==> config.mk <==
export PLATFORM = ihp-sg13g2
export DESIGN_NAME = alarm_ctrl
export DESIGN_NICKNAME = d
export VERILOG_FILES = /design/src/rtl/alarm_pkg.sv /design/src/rtl/btn_sync_edge.sv /design/src/rtl/alarm_ctrl.sv
export SDC_FILE = /design/constraint.sdc
export NUM_CORES = 1
export LEC_CHECK = 0
export ABC_AREA = 1
export ABC_CLOCK_PERIOD_IN_PS = 1900
export BUFFER_PORTS_ARGS = -buffer_cell sg13g2_buf_1
export CAP_MARGIN = 10
export CORE_MARGIN = 20
export CORE_UTILIZATION = 60
export DETAILED_ROUTE_END_ITERATION = 8
export PLACE_DENSITY = 0.95
export REMOVE_ABC_BUFFERS = 1
export SYNTH_ARGS = -nofsm -noshare
export SYNTH_HDL_FRONTEND = slang
export SYNTH_SLANG_ARGS = --single-unit
==> constraint.sdc <==
create_clock -name clk -period 1.9 [get_ports clk]
set_clock_uncertainty 0.05 [all_clocks]
set_input_delay 0.38 -clock clk [delete_from_list [all_inputs] [get_ports clk]]
set_output_delay 0.38 -clock clk [all_outputs]
set_load 0.03 [all_outputs]
==> src/rtl/alarm_pkg.sv <==
// Shared definitions for the alarm controller: state encoding, time-field
// width and the wrap-around increment used by the alarm time setters.
package alarm_pkg;

  localparam int TIME_W     = 6;
  localparam int MAX_MINSEC = 59;

  // Encoding is visible on state_o, so the values are fixed explicitly.
  typedef enum logic [1:0] {
    ST_IDLE    = 2'd0,
    ST_ARMED   = 2'd1,
    ST_RINGING = 2'd2,
    ST_SNOOZE  = 2'd3
  } alarm_state_t;

  // Increment a minutes/seconds field, wrapping 59 -> 0.
  function automatic logic [TIME_W-1:0] inc_wrap(input logic [TIME_W-1:0] val);
    if (val >= TIME_W'(MAX_MINSEC))
      inc_wrap = '0;
    else
      inc_wrap = val + TIME_W'(1);
  endfunction

endpackage

==> src/rtl/btn_sync_edge.sv <==
// Two-flop synchronizer followed by a rising-edge detector. A raw high first
// sampled at edge N yields a pulse that downstream registers see at edge N+2;
// holding the button produces only one pulse.
module btn_sync_edge (
  input  logic clk,
  input  logic reset,
  input  logic raw,
  output logic pulse
);

  logic sync1_reg;
  logic sync2_reg;
  logic prev_reg;

  // Synchronize the raw input and remember the previous synchronized level.
  always_ff @(posedge clk) begin
    if (reset) begin
      sync1_reg <= 1'b0;
      sync2_reg <= 1'b0;
      prev_reg  <= 1'b0;
    end else begin
      sync1_reg <= raw;
      sync2_reg <= sync1_reg;
      prev_reg  <= sync2_reg;
    end
  end

  assign pulse = sync2_reg & ~prev_reg;

endmodule

==> src/rtl/alarm_ctrl.sv <==
// Alarm controller: holds the user-set alarm time, compares it against the
// running mm:ss on each 1 Hz tick, and drives ring/flash with snooze, stop
// and ring-timeout handling.
module alarm_ctrl
  import alarm_pkg::*;
#(
  parameter int RING_SEC   = 30,
  parameter int SNOOZE_SEC = 10,
  parameter int CNT_W      = 8
) (
  input  logic              clk,
  input  logic              reset,
  input  logic              tick_1hz,
  input  logic [TIME_W-1:0] cur_min,
  input  logic [TIME_W-1:0] cur_sec,
  input  logic              arm_sw,
  input  logic              btn_min_raw,
  input  logic              btn_sec_raw,
  input  logic              btn_snooze_raw,
  input  logic              btn_stop_raw,
  output logic [TIME_W-1:0] alarm_min,
  output logic [TIME_W-1:0] alarm_sec,
  output logic              ring,
  output logic              flash,
  output logic [1:0]        state_o
);

  localparam logic [CNT_W-1:0] RING_LAST   = CNT_W'(RING_SEC - 1);
  localparam logic [CNT_W-1:0] SNOOZE_LAST = CNT_W'(SNOOZE_SEC - 1);

  // Button index map: 0 = minute, 1 = second, 2 = snooze, 3 = stop.
  logic [3:0] raw_vec;
  logic [3:0] pulse_vec;

  assign raw_vec = {btn_stop_raw, btn_snooze_raw, btn_sec_raw, btn_min_raw};

  genvar gi;
  generate
    for (gi = 0; gi < 4; gi++) begin : g_btn
      btn_sync_edge u_btn (
        .clk   (clk),
        .reset (reset),
        .raw   (raw_vec[gi]),
        .pulse (pulse_vec[gi])
      );
    end
  endgenerate

  logic min_pulse;
  logic sec_pulse;
  logic snooze_pulse;
  logic stop_pulse;

  assign min_pulse    = pulse_vec[0];
  assign sec_pulse    = pulse_vec[1];
  assign snooze_pulse = pulse_vec[2];
  assign stop_pulse   = pulse_vec[3];

  alarm_state_t      state_reg;
  logic [CNT_W-1:0]  counter_reg;
  logic              ring_reg;
  logic              flash_reg;
  logic [TIME_W-1:0] alarm_min_reg;
  logic [TIME_W-1:0] alarm_sec_reg;

  // Compare uses the current alarm registers, so an edit landing on the same
  // edge as a tick is judged against the pre-increment time.
  logic match;
  assign match = tick_1hz && (cur_min == alarm_min_reg) && (cur_sec == alarm_sec_reg);

  logic edit_ok;
  assign edit_ok = (state_reg == ST_IDLE) || (state_reg == ST_ARMED);

  // Alarm time setters: only while idle or armed; seconds never carry.
  always_ff @(posedge clk) begin
    if (reset) begin
      alarm_min_reg <= '0;
      alarm_sec_reg <= '0;
    end else if (edit_ok) begin
      if (min_pulse)
        alarm_min_reg <= inc_wrap(alarm_min_reg);
      if (sec_pulse)
        alarm_sec_reg <= inc_wrap(alarm_sec_reg);
    end
  end

  // Main FSM with registered ring/flash; disarm overrides every button/tick.
  always_ff @(posedge clk) begin
    if (reset) begin
      state_reg   <= ST_IDLE;
      counter_reg <= '0;
      ring_reg    <= 1'b0;
      flash_reg   <= 1'b0;
    end else if (!arm_sw) begin
      state_reg   <= ST_IDLE;
      counter_reg <= '0;
      ring_reg    <= 1'b0;
      flash_reg   <= 1'b0;
    end else begin
      case (state_reg)
        ST_IDLE: begin
          state_reg <= ST_ARMED;
        end

        ST_ARMED: begin
          if (match) begin
            state_reg   <= ST_RINGING;
            counter_reg <= '0;
            ring_reg    <= 1'b1;
            flash_reg   <= 1'b0;
          end
        end

        ST_RINGING: begin
          if (stop_pulse) begin
            state_reg   <= ST_ARMED;
            counter_reg <= '0;
            ring_reg    <= 1'b0;
            flash_reg   <= 1'b0;
          end else if (snooze_pulse) begin
            state_reg   <= ST_SNOOZE;
            counter_reg <= '0;
            ring_reg    <= 1'b0;
            flash_reg   <= 1'b0;
          end else if (tick_1hz) begin
            if (counter_reg == RING_LAST) begin
              // Timed out: back to armed; a match on this tick is ignored.
              state_reg   <= ST_ARMED;
              counter_reg <= '0;
              ring_reg    <= 1'b0;
              flash_reg   <= 1'b0;
            end else begin
              counter_reg <= counter_reg + CNT_W'(1);
              flash_reg   <= ~flash_reg;
            end
          end
        end

        ST_SNOOZE: begin
          if (stop_pulse) begin
            state_reg   <= ST_ARMED;
            counter_reg <= '0;
            ring_reg    <= 1'b0;
            flash_reg   <= 1'b0;
          end else if (tick_1hz) begin
            if (counter_reg == SNOOZE_LAST) begin
              state_reg   <= ST_RINGING;
              counter_reg <= '0;
              ring_reg    <= 1'b1;
              flash_reg   <= 1'b0;
            end else begin
              counter_reg <= counter_reg + CNT_W'(1);
            end
          end
        end

        default: begin
          state_reg   <= ST_IDLE;
          counter_reg <= '0;
          ring_reg    <= 1'b0;
          flash_reg   <= 1'b0;
        end
      endcase
    end
  end

  assign alarm_min = alarm_min_reg;
  assign alarm_sec = alarm_sec_reg;
  assign ring      = ring_reg;
  assign flash     = flash_reg;
  assign state_o   = state_reg;

endmodule

Word level (Yosys, flattened, before mapping)
Index checks and enable logic that the tools add are counted.
- word-level logic and storage cells: 95
- register bits after elaboration: 36
- input bits: 20
- magnitude comparators: 2
- muxes and demuxes: 38
- eq/ne operators: 12
- $add $sub $neg: 3
- reduce and logical (&&, ||, !) cells: 12
- bitwise logic cells: 10
- operators with widths (cell ; count):
    $mux 8 ; 8
    $pmux 8 s3 ; 1
    $mux 1 ; 16
    $mux 2 ; 8
    $add 6x1->6 const B ; 2
    $eq 6x6->1 ; 2
    $ge 6x6->1 const B ; 2
    $mux 6 ; 2
    $reduce_and 5->1 ; 2
    $add 8x1->8 const B ; 1
    $eq 8x4->1 const B ; 1
    $eq 8x5->1 const B ; 1
    $ne 4x2->1 const B ; 2
    $pmux 2 s4 ; 1
    $ne 3x2->1 const B ; 2
    $not 1->1 ; 6
    $pmux 1 s3 ; 2
    $reduce_and 6->1 ; 1
    $and 1x1->1 ; 4
    $eq 2x2->1 const B ; 2
    $reduce_and 2->1 ; 2
    $reduce_and 4->1 ; 1
    $reduce_bool 3->1 ; 1
    $eq 2x1->1 const B ; 1
    other kinds (5) ; 6

Depth between registers and ports, before layout
Gate-level depths: netlist of run 1.
- depth in word-level cells: 6
- depth in mapped cells: 12
- mapped depth without buffers: 12

By module
From an unflattened synthesis of run 1, not the netlist that was laid out.
- cell total of the unflattened synthesis: 269
- area total of the unflattened synthesis: 3710.4 sq um
- by module, submodules not included (module ; times used ; cells each ; area an instance (sq um) ; sequential area each (sq um)):
    alarm_ctrl ; 1 ; 225 ; 2817.8 ; 1175.7
    btn_sync_edge ; 4 ; 11 ; 223.2 ; 147.0

Worst setup path after synthesis of run 1
OpenSTA, ideal clock, no wires.
- path type: in2reg
- start: input port cur_sec[4]
- end: register counter_reg[7]
- arrival time: 1.047 ns
- required time: 1.722 ns
- stages: 12
- buffers on the path: 0
- library setup time: 0.128 ns
- setup slack: 0.675 ns
- path through: inv_1 > nand2_1 > nand2_1 > nor2_1 > nand2_1 > nor2_1 > nand2_1 > nand2_2 > nand2_2 > inv_4 > nand2_1 > a21oi_1
- cells in the longest elaborated chain, start to end: 4
- ends and longest elaborated chain (item ; line ; text):
    start, declared ; alarm_ctrl.sv:15 ; input logic [TIME_W-1:0] cur_sec,
    $eq 6x6->1 ; alarm_ctrl.sv:69 ; assign match = tick_1hz && (cur_min == alarm_min_reg) && (cur_sec == alarm_sec_reg);
    $logic_and 1x1->1 ; alarm_ctrl.sv:69 ;
    $ne 2x2->1 (no source line) ; -- ;
    $reduce_and 4->1 (no source line) ; -- ;
    end signal, assigned ; alarm_ctrl.sv:133 ; counter_reg <= counter_reg + CNT_W'(1);
    end signal, assigned ; alarm_ctrl.sv:152 ; counter_reg <= counter_reg + CNT_W'(1);
    end, declared ; alarm_ctrl.sv:60 ; logic [CNT_W-1:0] counter_reg;
Every way passes these cells.
A chain may end at the register's enable or synchronous reset.

Final worst setup path of run 1
- start: register state_reg[1], in the netlist state_o[1]
- end: register counter_reg[6]
- cells in the longest elaborated chain, start to end: 3
- ends and longest elaborated chain (item ; line ; text):
    start, declared ; alarm_ctrl.sv:59 ; alarm_state_t state_reg;
    start signal, assigned ; alarm_ctrl.sv:90 ; state_reg <= ST_IDLE;
    start signal, assigned ; alarm_ctrl.sv:95 ; state_reg <= ST_IDLE;
    start signal, assigned ; alarm_ctrl.sv:102 ; state_reg <= ST_ARMED;
    $eq 2x2->1 or $eq 2x1->1 (tied branches) ; alarm_ctrl.sv:100 ; case (state_reg)
    $ne 4x2->1 (no source line) (tied with other cells) ; -- ;
    $reduce_and 4->1 (no source line) ; -- ;
Several ways; a longest one is shown, not always the timed one.

==> results.toml, run 1 <==
[critical_path]
endpoint = "counter_reg[6]$_SDFFE_PP0P_"
crit_cells = 12
crit_path_max_fanout = 8
worstSetupEndpointType = "flip-flop"
crit_buf_inv = 3
required_ps = 1960
crit_path_top_delay_cell = "dfrbpq_1"
worstSetupStartpointType = "flip-flop"
reg2regPathDepth = 12
crit-reg2reg-capture = "counter_reg[6]$_SDFFE_PP0P_"
cp.arrival_ps = 1490
cpMostUsedCell = "nand2_2"
cp-startpoint = "state_o[1]$_SDFFE_PP0P_"
regToRegStartpoint = "state_o[1]$_SDFFE_PP0P_"
r2r_setup_slack_ps = 470
cpPeakStageDelay_ps = 260
path_class = "reg -> reg"
cp_cell_sequence = "inv_2, nor2_1, nand3_1, nand2_2, nand2b_1, nand2_1, nand2_2, nand2_2, buf_1, inv_4, a21oi_1, nor2_1"
critPathTopFamily = "simple AND/OR/NAND/NOR gates"

[floorplanning]
num_tap_cells = 0
die-area_sq_um = 13700
core.rowCount = 19
core_sq_um = 5480
die_h_um = 117
ios = 36
initial_core_util_pct = 64.6
die_w_um = 117

[finish]
fin_cells = 344
num-fill-cells = 245
largest_reg_flops = 8
drive_gt1_share_pct = 5.52
insertedDiodeCount = 0
layout.nets = 362
seqCellArea_sq_um = 1760
area_growth_pct = 19.0
postLayoutCellArea_sq_um = 4220
multi_input_area_sq_um = 1530

[timing]
timing_hold_violations_final = 0
worst_slack_ps = 472
max_freq_mhz = 700
max-slew-margin-rel_pct = 88.9
final-setup-viol-count = 0
finalSetupTns_ps = 0
rsz0062_at_grt = "false"
worst_pin_slew_ps = 277
fin_crit_sh_pct = 75.2
drv_fanout = 0
fin_crit_ps = 1430
drv_slew = 0

[logic_synthesis]
syn_area_sq_um = 3540
synth_seq_area_share_pct = 49.8
ys_warn_count = 1
synthCells = 259
synth.distinct_cells = 20
synth_area_per_cell_sq_um = 13.7
synth_ff_type = "dfrbpq_1"
ys_ff_latch = 36

[placed_design]
portBuffers = 35
place_ws_ps = 388
dpl.cell_count = 331
place.gp.congestion = 0.488
dpl.hpwl_um = 4830
placed_area_sq_um = 4070

[drt]
vias = 1745
first_iter_violations = 75
wl_um = 5940
firstDrtPassIters = 4
routedWlPerCell_um = 17.3
drcViolationCount = 0
drtAntennaViolNets = 0
vias_per_cell = 5.07

[min_path]
hp-class = "reg -> reg"

[clock_network]
root_buffer = "buf_4"
cts_setup_buffers = 0
insertion_delay_ps = 220
numCtsBuffers = 9
cts_buffer_depth = 2
cts_resized = 0
clock-sinks = 36
cts_tree = "built"
cts.htree.levels = 3
holdBufCountCts = 0
clk_pin_slew_ps = 40

[global_routing]
grt_pass1_vias = 1748
metal4_usage_pct = 0.138
grtUsagemetal3_pct = 8.56
grt_busiest_layer = "Metal2"
grt_use_metal2_pct = 18.8
grt-ovfl-total = 0
grt_max_degree = 9
grtUsageTotal_pct = 6.53
antenna_found_initial = 0
grt_pass1_wl_um = 10100

[run_status]
status = "complete, no violations"

[power_and_ir_drop]
peakVddDrop_v = 0.00325
p_leak_nw = 95.5
pwr_density_cell_nw_per_um2 = 355

[flow_run]
drv_cap = 0
[synthesized netlist by cell type (4+ instances only)]
cell / instances / area, sq um
nand2_1: 54 / 392
inv_1: 38 / 207
nor2_1: 38 / 276
dfrbpq_1: 36 / 1760
a21oi_1: 24 / 218
nor2b_1: 14 / 127
nand3_1: 11 / 99.8
nor3_1: 9 / 81.6
nand2b_1: 7 / 63.5
o21ai_1: 6 / 54.4
nand2_2: 4 / 43.5
xor2_1: 4 / 58.1
[through the flow]
| stage | utilization (%) | hold WS [ps] | power (mW) |
|---|---|---|---|
| global placement | 74.2 | 198 | 1.15 |
| global route | 77.0 | 225 | 1.55 |
| floorplan | - | 193 | 1.13 |
| detailed placement | 74.2 | 205 | 1.16 |
| CTS | 77.0 | 217 | 1.51 |
| finish | 77.0 | 216 | 1.50 |
[layout by cell type, fill, tap and decap left out, types with 2 or more instances in the layout]
| master | Yosys | routed |
|---|---|---|
| nor3_2 | 2 | 2 |
| dfrbpq_1 | 36 | 36 |
| nor2_1 | 38 | 38 |
| nor2b_1 | 14 | 14 |
| nand4_1 | 2 | 2 |
| nor3_1 | 9 | 9 |
| inv_2 | 3 | 3 |
| o21ai_1 | 6 | 6 |
| nand2_2 | 4 | 4 |
| xnor2_1 | 3 | 3 |
| buf_4 | 0 | 9 |
| buf_1 | 1 | 38 |
| nand2_1 | 54 | 54 |
| inv_1 | 38 | 42 |
| a21oi_1 | 24 | 24 |
| tiehi | 1 | 36 |
| xor2_1 | 4 | 4 |
| nand2b_1 | 7 | 7 |
| nand3_1 | 11 | 11 |
[cells by family (layout without fill, tap and decap cells)]
group / after synthesis / after routing / share of synthesized area (%)
AOI/OAI and AO/OA: 31 / 31 / 8.09
xor gates and xnor gates: 7 / 7 / 2.87
buffers and inverters: 43 / 93 / 6.96
DFF: 36 / 36 / 49.8
other: 1 / 36 / 0.205
and+or+nand+nor: 141 / 141 / 32.1
[metal layers]
layer,part of all wire [%],wire length (um)
Metal2,62,3650
Metal3,36,2140
Metal4,2.4,145
Metal5,0,0
[cell type report]
class	count	share of cell area [%]
Sequential cell	36	41.8
Multi-Input combinational cell	179	36.2
Timing Repair Buffer	38	6.54
Tie cell	36	6.19
Inverter	42	5.68
Clock buffer	9	3.10
Clock inverter	4	0.516
[worst min-delay path by stage]
stage / slack (ps) / cells after the start / to / start
floorplan: 190 / 1 / g_btn[0].u_btn.sync2_reg$_SDFF_PP0_ / g_btn[0].u_btn.sync1_reg$_SDFF_PP0_
global placement: 200 / 1 / g_btn[1].u_btn.sync2_reg$_SDFF_PP0_ / g_btn[1].u_btn.sync1_reg$_SDFF_PP0_
detailed placement: 210 / 1 / g_btn[1].u_btn.sync2_reg$_SDFF_PP0_ / g_btn[1].u_btn.sync1_reg$_SDFF_PP0_
CTS: 220 / 1 / g_btn[1].u_btn.sync2_reg$_SDFF_PP0_ / g_btn[1].u_btn.sync1_reg$_SDFF_PP0_
global route: 220 / 1 / g_btn[0].u_btn.sync2_reg$_SDFF_PP0_ / g_btn[0].u_btn.sync1_reg$_SDFF_PP0_
finish: 220 / 1 / g_btn[1].u_btn.sync2_reg$_SDFF_PP0_ / g_btn[1].u_btn.sync1_reg$_SDFF_PP0_
[report_power, final]
part | internal (mW) | switching, mW | total (mW)
Sequential | 1.04 | 0.00672 | 1.05
Combinational | 0.0331 | 0.0631 | 0.0962
Clock | 0.180 | 0.172 | 0.352
(Power assumes the default switching activity.)
==> inputs of run 2 (changes only) <==
- ABC_AREA: 1 -> 0
- ABC_CLOCK_PERIOD_IN_PS: 1900 -> 1300
- CORE_UTILIZATION: 60 -> 51
- PLACE_DENSITY: 0.95 -> 0.87
- clock period: 1.9 -> 1.3 ns (I/O delays scaled with it)
==> run 2 against run 1 <==
First-iteration DRC count up 37%. Sequential share of layout area shrank 3.6 points. Sequential cell count stayed put. Maximum frequency is 14% higher. Combinational power is 48% higher. Via count rose by 11%. Die area up 16%. Wire length increased by 30%. Synthesized area increased by 5.7%. Critical path type unchanged. Largest cell class is now multi-input gates. Highest routed layer is now Metal5.
==> results.toml, run 2 <==
[power_and_ir_drop]
seqPwrFrac_pct = 69.7
p_int_mw = 1.84
peakVddDrop_v = 0.00585
p_leak_nw = 153
p_comb_share_pct = 6.5
p_clk_share_pct = 23.8
power.total_mw = 2.20
p_sw_share_pct = 16.2
pwr_density_cell_nw_per_um2 = 476
p_sw_uw = 357

[timing]
drv_fanout = 0
finalSetupTns_ps = 0
final-setup-viol-count = 0
timing_hold_violations_final = 0
rsz0062_at_grt = "false"
fin_crit_sh_pct = 96.0
max_freq_mhz = 801
fin_crit_ps = 1250
worst_pin_slew_ps = 404
drv_slew = 0
max-slew-margin-rel_pct = 83.9

[clock_network]
clock-sinks = 36
cts_tree = "built"
clk_pin_slew_ps = 40
numCtsBuffers = 9
insertion_delay_ps = 230
root_buffer = "buf_4"
cts_buffer_depth = 2
cts_setup_buffers = 0
cts.htree.levels = 3
holdBufCountCts = 0

[floorplanning]
die_w_um = 126
ios = 36
die-area_sq_um = 15800
core.rowCount = 21
core_sq_um = 6780
num_tap_cells = 0
die_h_um = 126
initial_core_util_pct = 55.2

[drt]
first_iter_violations = 103
wl_um = 7700
vias = 1940
wl_metal4_um = 463
drtAntennaViolNets = 0
routedWlPerCell_um = 22.7
vias_per_cell = 5.71
firstDrtPassIters = 4
metal3_length_um = 2890
wl_metal2_um = 4310
drcViolationCount = 0

[critical_path]
crit_buf_inv = 0
worstSetupStartpointType = "flip-flop"
path_class = "reg -> reg"
crit_path_max_fanout = 7
worstSetupEndpointType = "flip-flop"
critPathTopFamily = "simple AND/OR/NAND/NOR gates"
cp-startpoint = "counter_reg[2]$_SDFFE_PP0P_"
reg2regPathDepth = 5
crit_path_top_delay_cell = "dfrbpq_1"
r2r_setup_slack_ps = 50
regToRegStartpoint = "counter_reg[2]$_SDFFE_PP0P_"
required_ps = 1350
cpPeakStageDelay_ps = 260
cp_cell_sequence = "nand4_1, nor2_1, nand3_1, or3_1, nand3_1"
cpMostUsedCell = "nand3_1"
crit_cells = 5
crit-reg2reg-capture = "counter_reg[7]$_SDFFE_PP0P_"
cp.arrival_ps = 1300

[finish]
area_growth_pct = 23.5
drive_gt1_share_pct = 8.53
largest_reg_flops = 8
fin_cells = 340
layout_common_cells = "buf_1 (68), tiehi (36), dfrbpq_1 (34), nand4_1 (24), xnor2_1 (18)"
layout.nets = 358
insertedDiodeCount = 0
final_common_cell = "buf_1"

[placed_design]
dpl.hpwl_um = 6090
dpl.cell_count = 327
portBuffers = 35
place.gp.congestion = 0.517

[logic_synthesis]
synth.distinct_cells = 36
ys_warn_count = 1
synth_area_leaders = "dfrbpq_1 (47%), nand4_1 (7.0%), xnor2_1 (7.0%), nand3_1 (4.1%), nor2b_1 (3.9%)"
ys_ff_latch = 36
yosys.area.top_type = "dfrbpq_1"
synthTopCellsByCount = "dfrbpq_1 (36), nand4_1 (24), xnor2_1 (18), nand3_1 (17), nor2b_1 (16)"
synth_seq_area_share_pct = 47.1
netlist.area_leader.share_pct = 47.1
synth_area_per_cell_sq_um = 16.6
synth.most_common_cell = "dfrbpq_1"
syn_area_sq_um = 3750
synthCells = 226
synth_ff_type = "dfrbpq_1"

[global_routing]
grt_max_degree = 9
grtUsageTotal_pct = 7.04
antenna_found_initial = 0
grt_pass1_vias = 1954
grt-ovfl-total = 0
grt_pass1_wl_um = 12200

[min_path]
holdPathEnd = "g_btn[0].u_btn.sync1_reg$_SDFF_PP0_"
min_path_cells = 2
hp-class = "in -> reg"
hold_start = "btn_min_raw"

[run_status]
status = "complete, no violations"

[flow_run]
drv_cap = 0
-- run 2: changes by cell type in the layout (fill, tap and decap cells not counted), sizes merged, moves of 16 or more --
cell   change
nor2      -24
buf       +37
a21oi     -16
nand2     -43
inv       -33
nand4     +22
-- run 2: what timing repair did --
item	4_1_cts	5_1_grt
endpoints found under the setup margin	1	13
hold endpoints to repair	0	0
gates resized for setup	1	5
pin swaps	0	3
-- run 2: per-stage QoR --
step	util, %	hold WS, ps	instance area [sq um]	setup slack [ps]
2_1_floorplan	-	193	3880	-27.7
3_3_place_gp	65.7	199	4450	43.2
3_5_place_dp	65.7	201	4450	-62.8
4_1_cts	68.0	110	4610	33.9
5_1_grt	68.2	107	4630	0.897
6_report	68.2	128	4630	51.5
-- run 2: cell families (layout without fill, tap and decap cells) --
family          Yosys count  after routing  share of synthesized area [%]
compound gates           17             17                           4.84
xor+xnor                 22             22                           8.52
buf+inv                  18             97                           4.94
flops                    36             36                           47.1
other cells               1             36                          0.194
simple gates            132            132                           34.4
-- run 2: worst max-delay path by stage --
stage / to
2_1_floorplan: counter_reg[1]$_SDFFE_PP0P_
3_3_place_gp: state_o[0]$_SDFFE_PP0P_
3_5_place_dp: counter_reg[0]$_SDFFE_PP0P_
4_1_cts: state_o[0]$_SDFFE_PP0P_
5_1_grt: counter_reg[7]$_SDFFE_PP0P_
6_report: counter_reg[7]$_SDFFE_PP0P_
-- run 2: final cells by class --
class / count / area (sq um)
multi-input combinational: 171 / 1810
fill: 342 / 2150
tie: 36 / 261
timing repair buffer: 75 / 577
inverter: 9 / 63.5
clock buffer: 9 / 131
clock inverter: 4 / 21.8
sequential: 36 / 1770
-- run 2: power by group through the flow --
stage	clock (mW)	combinational, mW	sequential, mW
floorplan	0	0.0642	1.57
global placement	0	0.132	1.55
CTS	0.536	0.138	1.53
finish	0.524	0.142	1.54
global route	0.578	0.158	1.54
detailed placement	0	0.138	1.55
-- run 2: layer usage --
metal   part of all wire, %  vias to the layer above  GRT usage (%)
Metal3                   38                       67           9.39
Metal4                  6.0                        4          0.209
Metal2                   56                      844           20.0
Metal5                 0.42                        -              0
Metal1                    -                     1025              -
